**src/rtl/rv32i_mem_pkg.sv**
```systemverilog
// Shared types and constants for the unified instruction/data memory arbiter.
package rv32i_mem_pkg;

    typedef enum logic [1:0] {
        OWNER_NONE = 2'd0,
        OWNER_IF   = 2'd1,
        OWNER_D    = 2'd2
    } owner_e;

    localparam int WORD_ADDR_W          = 30;
    localparam int DEFAULT_STARVE_LIMIT = 4;

endpackage

```
**src/rtl/rv32i_mem_arbiter_if.sv**
```systemverilog
// Bus bundle between the fetch/data requesters, the arbiter and the unified memory.
interface rv32i_mem_arbiter_if #(
    parameter int CNT_W = 16
);
    import rv32i_mem_pkg::*;

    logic                   if_req;
    logic [31:0]            if_addr;
    logic                   if_gnt;
    logic                   if_rvalid;
    logic [31:0]            if_rdata;

    logic                   d_req;
    logic                   d_we;
    logic [31:0]            d_addr;
    logic [31:0]            d_wdata;
    logic [3:0]             d_wstrb;
    logic                   d_gnt;
    logic                   d_rvalid;
    logic [31:0]            d_rdata;

    logic                   mem_req;
    logic                   mem_we;
    logic [WORD_ADDR_W-1:0] mem_addr;
    logic [31:0]            mem_wdata;
    logic [3:0]             mem_wstrb;
    logic [31:0]            mem_rdata;

    logic [CNT_W-1:0]       if_stall_cnt;

    // The arbiter is the slave of both requesters and drives the memory port.
    modport slave (
        input  if_req, if_addr, d_req, d_we, d_addr, d_wdata, d_wstrb, mem_rdata,
        output if_gnt, if_rvalid, if_rdata, d_gnt, d_rvalid, d_rdata,
        output mem_req, mem_we, mem_addr, mem_wdata, mem_wstrb, if_stall_cnt
    );

    modport master (
        output if_req, if_addr, d_req, d_we, d_addr, d_wdata, d_wstrb, mem_rdata,
        input  if_gnt, if_rvalid, if_rdata, d_gnt, d_rvalid, d_rdata,
        input  mem_req, mem_we, mem_addr, mem_wdata, mem_wstrb, if_stall_cnt
    );

endinterface

```
**src/rtl/rv32i_starve_ctr.sv**
```systemverilog
// Counts consecutive denied fetch cycles and flags when the fetch must win.
module rv32i_starve_ctr
    import rv32i_mem_pkg::*;
#(
    parameter int STARVE_LIMIT = DEFAULT_STARVE_LIMIT
) (
    input  logic clk,
    input  logic rst,
    input  logic if_req_i,
    input  logic if_gnt_i,
    output logic starve_o
);

    localparam int            CW    = $clog2(STARVE_LIMIT + 1);
    localparam logic [CW-1:0] LIMIT = CW'(STARVE_LIMIT);

    logic [CW-1:0] cnt_q;
    logic [CW-1:0] cnt_d;

    // Any grant or idle fetch restarts the count; it never runs past the limit.
    always_comb begin
        cnt_d = '0;
        if (if_req_i && !if_gnt_i) begin
            cnt_d = (cnt_q == LIMIT) ? cnt_q : cnt_q + CW'(1);
        end
    end

    always_ff @(posedge clk) begin
        if (rst) begin
            cnt_q <= '0;
        end else begin
            cnt_q <= cnt_d;
        end
    end

    assign starve_o = (cnt_q == LIMIT);

endmodule

```
**src/rtl/rv32i_mem_arbiter.sv**
```systemverilog
// Two-requester arbiter sharing one single-cycle-latency memory between fetch and load/store.
module rv32i_mem_arbiter
    import rv32i_mem_pkg::*;
#(
    parameter int STARVE_LIMIT = DEFAULT_STARVE_LIMIT,
    parameter int CNT_W        = 16
) (
    input logic               clk,
    input logic               rst,
    rv32i_mem_arbiter_if.slave bus
);

    logic             starve;
    logic             ifGnt;
    logic             dGnt;
    owner_e           owner_q;
    owner_e           owner_d;
    logic             storeAck_q;
    logic             storeAck_d;
    logic [CNT_W-1:0] stallCnt_q;
    logic [CNT_W-1:0] stallCnt_d;
    logic             ifValid;
    logic             dValid;
    logic             unusedAddrBits;

    rv32i_starve_ctr #(
        .STARVE_LIMIT(STARVE_LIMIT)
    ) u_starve_ctr (
        .clk      (clk),
        .rst      (rst),
        .if_req_i (bus.if_req),
        .if_gnt_i (ifGnt),
        .starve_o (starve)
    );

    // Data normally wins; a starved fetch overrides it for exactly one cycle.
    always_comb begin
        ifGnt = 1'b0;
        dGnt  = 1'b0;
        if (!rst) begin
            if (bus.if_req && (!bus.d_req || starve)) begin
                ifGnt = 1'b1;
            end else if (bus.d_req) begin
                dGnt = 1'b1;
            end
        end
    end

    always_comb begin
        bus.mem_req   = ifGnt | dGnt;
        bus.mem_we    = 1'b0;
        bus.mem_addr  = '0;
        bus.mem_wdata = '0;
        bus.mem_wstrb = 4'h0;
        owner_d       = OWNER_NONE;
        storeAck_d    = 1'b0;
        if (dGnt) begin
            bus.mem_we    = bus.d_we;
            bus.mem_addr  = bus.d_addr[31:2];
            bus.mem_wdata = bus.d_wdata;
            bus.mem_wstrb = bus.d_we ? bus.d_wstrb : 4'h0;
            owner_d       = OWNER_D;
            storeAck_d    = bus.d_we;
        end else if (ifGnt) begin
            bus.mem_addr  = bus.if_addr[31:2];
            owner_d       = OWNER_IF;
        end
    end

    always_comb begin
        stallCnt_d = stallCnt_q;
        if (bus.if_req && !ifGnt && (stallCnt_q != {CNT_W{1'b1}})) begin
            stallCnt_d = stallCnt_q + CNT_W'(1);
        end
    end

    always_ff @(posedge clk) begin
        if (rst) begin
            owner_q    <= OWNER_NONE;
            storeAck_q <= 1'b0;
            stallCnt_q <= '0;
        end else begin
            owner_q    <= owner_d;
            storeAck_q <= storeAck_d;
            stallCnt_q <= stallCnt_d;
        end
    end

    // Gating with rst drops a response whose grant happened just before reset.
    assign ifValid          = !rst && (owner_q == OWNER_IF);
    assign dValid           = !rst && (owner_q == OWNER_D);
    assign bus.if_gnt       = ifGnt;
    assign bus.d_gnt        = dGnt;
    assign bus.if_rvalid    = ifValid;
    assign bus.d_rvalid     = dValid;
    assign bus.if_rdata     = ifValid ? bus.mem_rdata : 32'h0;
    assign bus.d_rdata      = (dValid && !storeAck_q) ? bus.mem_rdata : 32'h0;
    assign bus.if_stall_cnt = stallCnt_q;
    assign unusedAddrBits   = ^{bus.if_addr[1:0], bus.d_addr[1:0]};

endmodule

```
**src/flat_wrapper.sv**
```systemverilog
// flat-port wrapper written by rule: the top's interface ports become plain ports
module rv32i_mem_arbiter_flat import rv32i_mem_pkg::*;
#(
    parameter int STARVE_LIMIT = DEFAULT_STARVE_LIMIT,
    parameter int CNT_W        = 16
)
  (clk, rst, bus_if_req, bus_if_addr, bus_d_req, bus_d_we, bus_d_addr, bus_d_wdata, bus_d_wstrb, bus_mem_rdata, bus_if_gnt, bus_if_rvalid, bus_if_rdata, bus_d_gnt, bus_d_rvalid, bus_d_rdata, bus_mem_req, bus_mem_we, bus_mem_addr, bus_mem_wdata, bus_mem_wstrb, bus_if_stall_cnt);
  rv32i_mem_arbiter_if #(.CNT_W(CNT_W)) bus_i ();
  input logic clk;
  input logic rst;
  input wire logic [$bits(bus_i.if_req)-1:0] bus_if_req;
  input wire logic [$bits(bus_i.if_addr)-1:0] bus_if_addr;
  input wire logic [$bits(bus_i.d_req)-1:0] bus_d_req;
  input wire logic [$bits(bus_i.d_we)-1:0] bus_d_we;
  input wire logic [$bits(bus_i.d_addr)-1:0] bus_d_addr;
  input wire logic [$bits(bus_i.d_wdata)-1:0] bus_d_wdata;
  input wire logic [$bits(bus_i.d_wstrb)-1:0] bus_d_wstrb;
  input wire logic [$bits(bus_i.mem_rdata)-1:0] bus_mem_rdata;
  output wire logic [$bits(bus_i.if_gnt)-1:0] bus_if_gnt;
  output wire logic [$bits(bus_i.if_rvalid)-1:0] bus_if_rvalid;
  output wire logic [$bits(bus_i.if_rdata)-1:0] bus_if_rdata;
  output wire logic [$bits(bus_i.d_gnt)-1:0] bus_d_gnt;
  output wire logic [$bits(bus_i.d_rvalid)-1:0] bus_d_rvalid;
  output wire logic [$bits(bus_i.d_rdata)-1:0] bus_d_rdata;
  output wire logic [$bits(bus_i.mem_req)-1:0] bus_mem_req;
  output wire logic [$bits(bus_i.mem_we)-1:0] bus_mem_we;
  output wire logic [$bits(bus_i.mem_addr)-1:0] bus_mem_addr;
  output wire logic [$bits(bus_i.mem_wdata)-1:0] bus_mem_wdata;
  output wire logic [$bits(bus_i.mem_wstrb)-1:0] bus_mem_wstrb;
  output wire logic [$bits(bus_i.if_stall_cnt)-1:0] bus_if_stall_cnt;
  assign bus_i.if_req = bus_if_req;
  assign bus_i.if_addr = bus_if_addr;
  assign bus_i.d_req = bus_d_req;
  assign bus_i.d_we = bus_d_we;
  assign bus_i.d_addr = bus_d_addr;
  assign bus_i.d_wdata = bus_d_wdata;
  assign bus_i.d_wstrb = bus_d_wstrb;
  assign bus_i.mem_rdata = bus_mem_rdata;
  assign bus_if_gnt = bus_i.if_gnt;
  assign bus_if_rvalid = bus_i.if_rvalid;
  assign bus_if_rdata = bus_i.if_rdata;
  assign bus_d_gnt = bus_i.d_gnt;
  assign bus_d_rvalid = bus_i.d_rvalid;
  assign bus_d_rdata = bus_i.d_rdata;
  assign bus_mem_req = bus_i.mem_req;
  assign bus_mem_we = bus_i.mem_we;
  assign bus_mem_addr = bus_i.mem_addr;
  assign bus_mem_wdata = bus_i.mem_wdata;
  assign bus_mem_wstrb = bus_i.mem_wstrb;
  assign bus_if_stall_cnt = bus_i.if_stall_cnt;
  rv32i_mem_arbiter #(.STARVE_LIMIT(STARVE_LIMIT), .CNT_W(CNT_W)) u_core (.clk(clk), .rst(rst), .bus(bus_i));
endmodule
```
**config.mk**
```make
export PLATFORM = ihp-sg13g2
export DESIGN_NAME = rv32i_mem_arbiter_flat
export DESIGN_NICKNAME = d
export VERILOG_FILES = /design/src/rtl/rv32i_mem_pkg.sv /design/src/rtl/rv32i_mem_arbiter_if.sv /design/src/rtl/rv32i_starve_ctr.sv /design/src/rtl/rv32i_mem_arbiter.sv /design/src/flat_wrapper.sv
export SDC_FILE = /design/constraint.sdc
export NUM_CORES = 1
export LEC_CHECK = 0
export ABC_AREA = 0
export BUFFER_PORTS_ARGS = -buffer_cell sg13g2_buf_2
export CAP_MARGIN = 20
export CORE_MARGIN = 17
export CORE_UTILIZATION = 30
export CTS_BUF_LIST = sg13g2_buf_8
export DETAILED_ROUTE_END_ITERATION = 7
export PLACE_DENSITY = 0.68
export SYNTH_ARGS = -nofsm -noshare
export SYNTH_HDL_FRONTEND = slang
export SYNTH_SLANG_ARGS = --single-unit
```
**constraint.sdc**
```tcl
create_clock -name clk -period 3.6 [get_ports clk]
set_input_delay 0.18 -clock clk [delete_from_list [all_inputs] [get_ports clk]]
set_output_delay 0.18 -clock clk [all_outputs]
set_load 0.02 [all_outputs]
```
# Word level (Yosys, flattened, before mapping)
# Cells that the tools add are included.
# word_totals
regBits,22
inputBits,137
wordCells,41
# op_classes
addsub,2
muxes,15
n_eq_ne,4
bitwise_logic,2
reduce_logical,13
# op_table
cell,n
$mux W32,3
$mux W30,2
$add A16 B1 Y16 const B,1
$ne A16 B16 Y1 const B,1
$mux W4,2
$mux W1,7
$logic_and A1 B1 Y1,6
$logic_not A1 Y1,4
$reduce_or A2 Y1,2
$add A3 B1 Y3 const B,1
$eq A3 B3 Y1 const B,1
$eq A2 B1 Y1 const B,1
$eq A2 B2 Y1 const B,1
$mux W2,1
$logic_or A1 B1 Y1,1
$not A1 Y1,1
$or A1 B1 Y1,1

# Logic depth before layout (Yosys ltp)
# logic_depth
ltp_word,9
mapped_depth,7

# Modules after synthesis
# Synthesis repeated with hierarchy kept, for this count alone.
# hier_totals
hier_cells,307
area_unflattened_um2,3642.2
# by_module_without_submodules
module,n_inst,area_each_um2,cells_each
rv32i_mem_arbiter,1,3368.2,291
rv32i_starve_ctr,1,274.0,16

# Least setup slack after synthesis
# Ideal clock, no wire load.
# synth_path
path_kind,register to output
start,register u_core.u_starve_ctr.cnt_q[1]
end,output bus_mem_addr[21]
arrival_ns,1.083
slack_ns,2.337
path_buffers,2
stages_incl_launch_ff,8
required_time_ns,3.420
path_cell_list,dfrbpq_1 -> nand2b_1 -> o21ai_1 -> and3_1 -> buf_1 -> buf_1 -> and2_1 -> a21o_1
# synth_via
elab_chain_len,7
word_cells_on_any_way,9
# synth_rtl
element,line_no,source
start: declaration,rv32i_starve_ctr.sv:17,logic [CW-1:0] cnt_q;
start signal: assignment,rv32i_starve_ctr.sv:32,cnt_q <= cnt_d;
$eq A3 B3 Y1,rv32i_starve_ctr.sv:36,assign starve_o = (cnt_q == LIMIT);
$logic_or A1 B1 Y1,rv32i_mem_arbiter.sv:41,if (bus.if_req && (!bus.d_req || starve)) begin
$logic_and A1 B1 Y1,rv32i_mem_arbiter.sv:41,
$mux W1,rv32i_mem_arbiter.sv:41,
$mux W1,rv32i_mem_arbiter.sv:40,if (!rst) begin
net bus_if_gnt,flat_wrapper.sv:19,output wire logic [$bits(bus_i.if_gnt)-1:0] bus_if_gnt;
$mux W30,rv32i_mem_arbiter.sv:64,end else if (ifGnt) begin
$mux W30,rv32i_mem_arbiter.sv:57,if (dGnt) begin
end: declaration,flat_wrapper.sv:27,output wire logic [$bits(bus_i.mem_addr)-1:0] bus_mem_addr;
# The timed path passes the listed nets, and every way through them passes these cells.

# Worst setup path after layout
# layout_path
start,register u_core.u_starve_ctr.cnt_q[1]
end,output bus_mem_wstrb[2]
# layout_via
elab_chain_len,6
# layout_rtl
element,line_no,source
$eq A3 B3 Y1,rv32i_starve_ctr.sv:36,
$logic_or A1 B1 Y1,rv32i_mem_arbiter.sv:41,
$logic_and A1 B1 Y1,rv32i_mem_arbiter.sv:41,
$mux W1,rv32i_mem_arbiter.sv:41,
$mux W1,rv32i_mem_arbiter.sv:40,
$mux W4,rv32i_mem_arbiter.sv:57,
end: declaration,flat_wrapper.sv:29,output wire logic [$bits(bus_i.mem_wstrb)-1:0] bus_mem_wstrb;
# No other way between the ends.

==> results.tsv <==
stage	metric	value	unit
clock_tree	CTS-repair resized insts	0	
global_route	largest net degree at the start of global routing	9	
clock_tree	Skew-Pair Late Insertion Delay	0.14	ns
sta	Clock Skew	0.00308	ns
sta	Setup TNS	0	ns
sta	fin worst setup slack	1.75	ns
worst_setup_path	crit-path cells	nand2b_1, nor2_1, a21oi_1, buf_1, buf_1, buf_1, and2_1, and2_1, buf_2	
route	WL Metal3	7420	um
final_layout	Syn-to-layout area delta	75.2	%
synthesis	Yosys warning count	1	
global_route	vias in the first global route	3000	
worst_setup_path	Worst setup EP type	output port	
clock_tree	Worst-path clk slew	0.03	ns
outcome	run status	complete, no violations	
route	via count	3007	
synthesis	post-synthesis average cell area	12.5	um2
route	TritonRoute pass-1 iters	4	
sta	fin crit period	1.85	ns
die	IO Pins	289	
global_route	initial antenna violation count	0	
worst_setup_path	Top cell by count, worst path	buf_1	
worst_setup_path	Critical Path AT	1.67	ns
sta	fmax	541	MHz
worst_setup_path	CP Data Required Time	3.42	ns
sta	Slew HR	84.3	%
worst_setup_path	CP Launch Type	flip-flop	
synthesis	Synth Cell Area	3810	um2
place	dpl ws	1.80	ns
place	Detailed Place HPWL	14200	um
power	static leakage	393	nW
place	Post-DP Area	6540	um2
clock_tree	TritonCTS Buffers	5	
route	Routed Metal2 length	8410	um
sta	Slew Limit Fails	0	
worst_setup_path	Crit Path Class	flip-flop to output port	
die	Core Area	12300	um2
place	PortBufs	284	
clock_tree	CTS tree	built	
clock_tree	CTS Buffer Depth	2	
route	initial DRC count	126	
sta	Final Hold Fails	0	
final_layout	final layout net count	757	
synthesis	sequential area share after synthesis	28.3	%
synthesis	post-synthesis sequential element count	22	
worst_setup_path	largest stage delay on the critical path	0.23	ns
die	number of cell rows	29	
worst_setup_path	CP max FO	8	
die	Die W	147	um
flow_run	Max Cap Violations	0	
place	Inst Count DP	613	
worst_setup_path	WP buf/inv	4	
synthesis	Cell variety after synth	26	
route	vias per cell	4.85	
die	Die Footprint	21500	um2
route	Routed wire per std cell	25.7	um
global_route	gr ovfl total	0	
route	Final Routed Wirelength	16000	um
die	starting density of the core	30.9	%
synthesis	Cells after Synth	305	
power	pwr dens	102	nW/um2
final_layout	Inserted Diodes	0	
route	wire length on Metal4	120	um
die	Tap Count	0	
clock_tree	hold_buf cts	0	
worst_setup_path	Worst path slowest cell	a21oi_1	
sta	Final setup violation count	0	
sta	Worst Max-Slew Pin Slew	0.395	ns
die	die height	147	um
route	DRC Markers	0	
sta	Tcrit/Tclk final	51.4	%
clock_tree	clk root buf	buf_8	
global_route	gr usage total	9.42	%
final_layout	# fillers	761	
final_layout	Layout Cells excl Fill	620	
sta	RSZ-0062 raised after global routing	no	
final_layout	share of cells above drive strength 1	46.8	%
route	antenna-violating nets left	0	
sta	max-fanout violation count	0	
global_route	first-pass GRT wire length	22700	um
place	gpl congestion	0.658	
clock_tree	deepest level of the CTS H-tree	2	
hold_path	Hold Path Class	primary input to flip-flop	
worst_setup_path	cell family with most CP delay	buffers and inverters	
final_layout	Final Cell Area	6670	um2
clock_tree	setup bufs post-CTS	0	
clock_tree	Clock Sinks	22	
power	maximum vdd drop	1.53	mV
-- final cells by class --
type,count,area [um2],area share [%]
Tie cell,22,160,2.39
Inverter,5,27.2,0.408
Clock inverter,2,10.9,0.163
Multi-Input combinational cell,256,2520,37.9
Timing Repair Buffer,308,2750,41.3
Sequential cell,22,1080,16.2
Clock buffer,5,118,1.77
-- report_power, final --
part | switching [mW] | internal, mW
registers | 0.00196 | 0.335
clock network | 0.0620 | 0.104
logic | 0.0898 | 0.0878
-- synth_stat cells --
cell type	count	share of area, %
a21oi_1	8	1.9
and4_1	1	0.38
buf_1	19	3.6
buf_8	1	0.62
a221oi_1	1	0.38
mux2_1	5	2.4
o21ai_1	3	0.71
dfrbpq_1	22	28
tiehi	1	0.19
inv_1	5	0.71
or4_1	1	0.38
buf_2	1	0.24
nor4_1	4	1.1
nor2b_1	9	2.1
and3_1	7	2.3
or2_1	3	0.71
xnor2_1	4	1.5
nand4_1	3	0.86
nand2b_1	2	0.48
and2_1	132	31
nand3_1	4	0.95
nand2_1	8	1.5
nor3_1	12	2.9
a21o_1	31	10
nor2_1	17	3.2
nor4_2	1	0.57
-- path summary, 6_finish.rpt --
| kind | from | endpoint | slack, ns | cells after the start |
|---|---|---|---|---|
| hold reg to reg | u_core.bus.if_stall_cnt[6]$_SDFFE_PP0P_ | u_core.bus.if_stall_cnt[6]$_SDFFE_PP0P_ | 0.31 | 2 |
| hold / removal | bus_d_we | u_core.storeAck_q$_SDFF_PP0_ | 0.21 | 2 |
| setup / recovery | u_core.u_starve_ctr.cnt_q[1]$_SDFFE_PP0N_ | bus_mem_wstrb[2] | 1.75 | 9 |
| setup reg to reg | u_core.bus.if_stall_cnt[4]$_SDFFE_PP0P_ | u_core.bus.if_stall_cnt[13]$_SDFFE_PP0P_ | 2.31 | 5 |
-- routing by layer --
metal,part of all wire (%),global-route usage (%),vias up
Metal1,-,-,1617
Metal2,53,23.2,1351
Metal3,47,15.4,39
Metal4,0.75,0,0
Metal5,0,0,-
-- placed cells by master (no fill, tap or decap), types with 4 or more instances in the layout --
master / instances
nor2b_1: 9
and3_1: 7
dfrbpq_1: 22
a21oi_1: 8
mux2_1: 5
and2_1: 132
buf_8: 5
nor3_1: 12
buf_1: 24
nand3_1: 4
inv_1: 7
nor2_1: 17
tiehi: 22
xnor2_1: 4
nand2_1: 8
buf_2: 284
a21o_1: 31
nor4_1: 4
-- registers in the layout (all words and copies together), names as in the netlist --
signal and flops:
u_core.bus.if_stall_cnt 16, u_core.owner_q 2, u_core.storeAck_q 1, u_core.u_starve_ctr.cnt_q 3
-- cell families (layout without fill, tap and decap cells) --
kind of cell / Yosys count / count (layout) / synth area share (%)
simple gates: 204 / 204 / 49.0
compound gates: 43 / 43 / 13.3
buf+inv: 26 / 320 / 5.20
flops: 22 / 22 / 28.3
mux: 5 / 5 / 2.38
xor+xnor: 4 / 4 / 1.53
other cells: 1 / 22 / 0.191
-- stage by stage --
stage / utilization [%] / hold WS [ns] / power, mW
after floorplan: - / 0.251 / 0.419
after global placement: 53.1 / 0.297 / 0.514
after detailed placement: 53.1 / 0.298 / 0.517
after CTS: 54.2 / 0.210 / 0.685
after global routing: 54.2 / 0.209 / 0.708
final: 54.2 / 0.207 / 0.681
(Power assumes the default switching activity.)
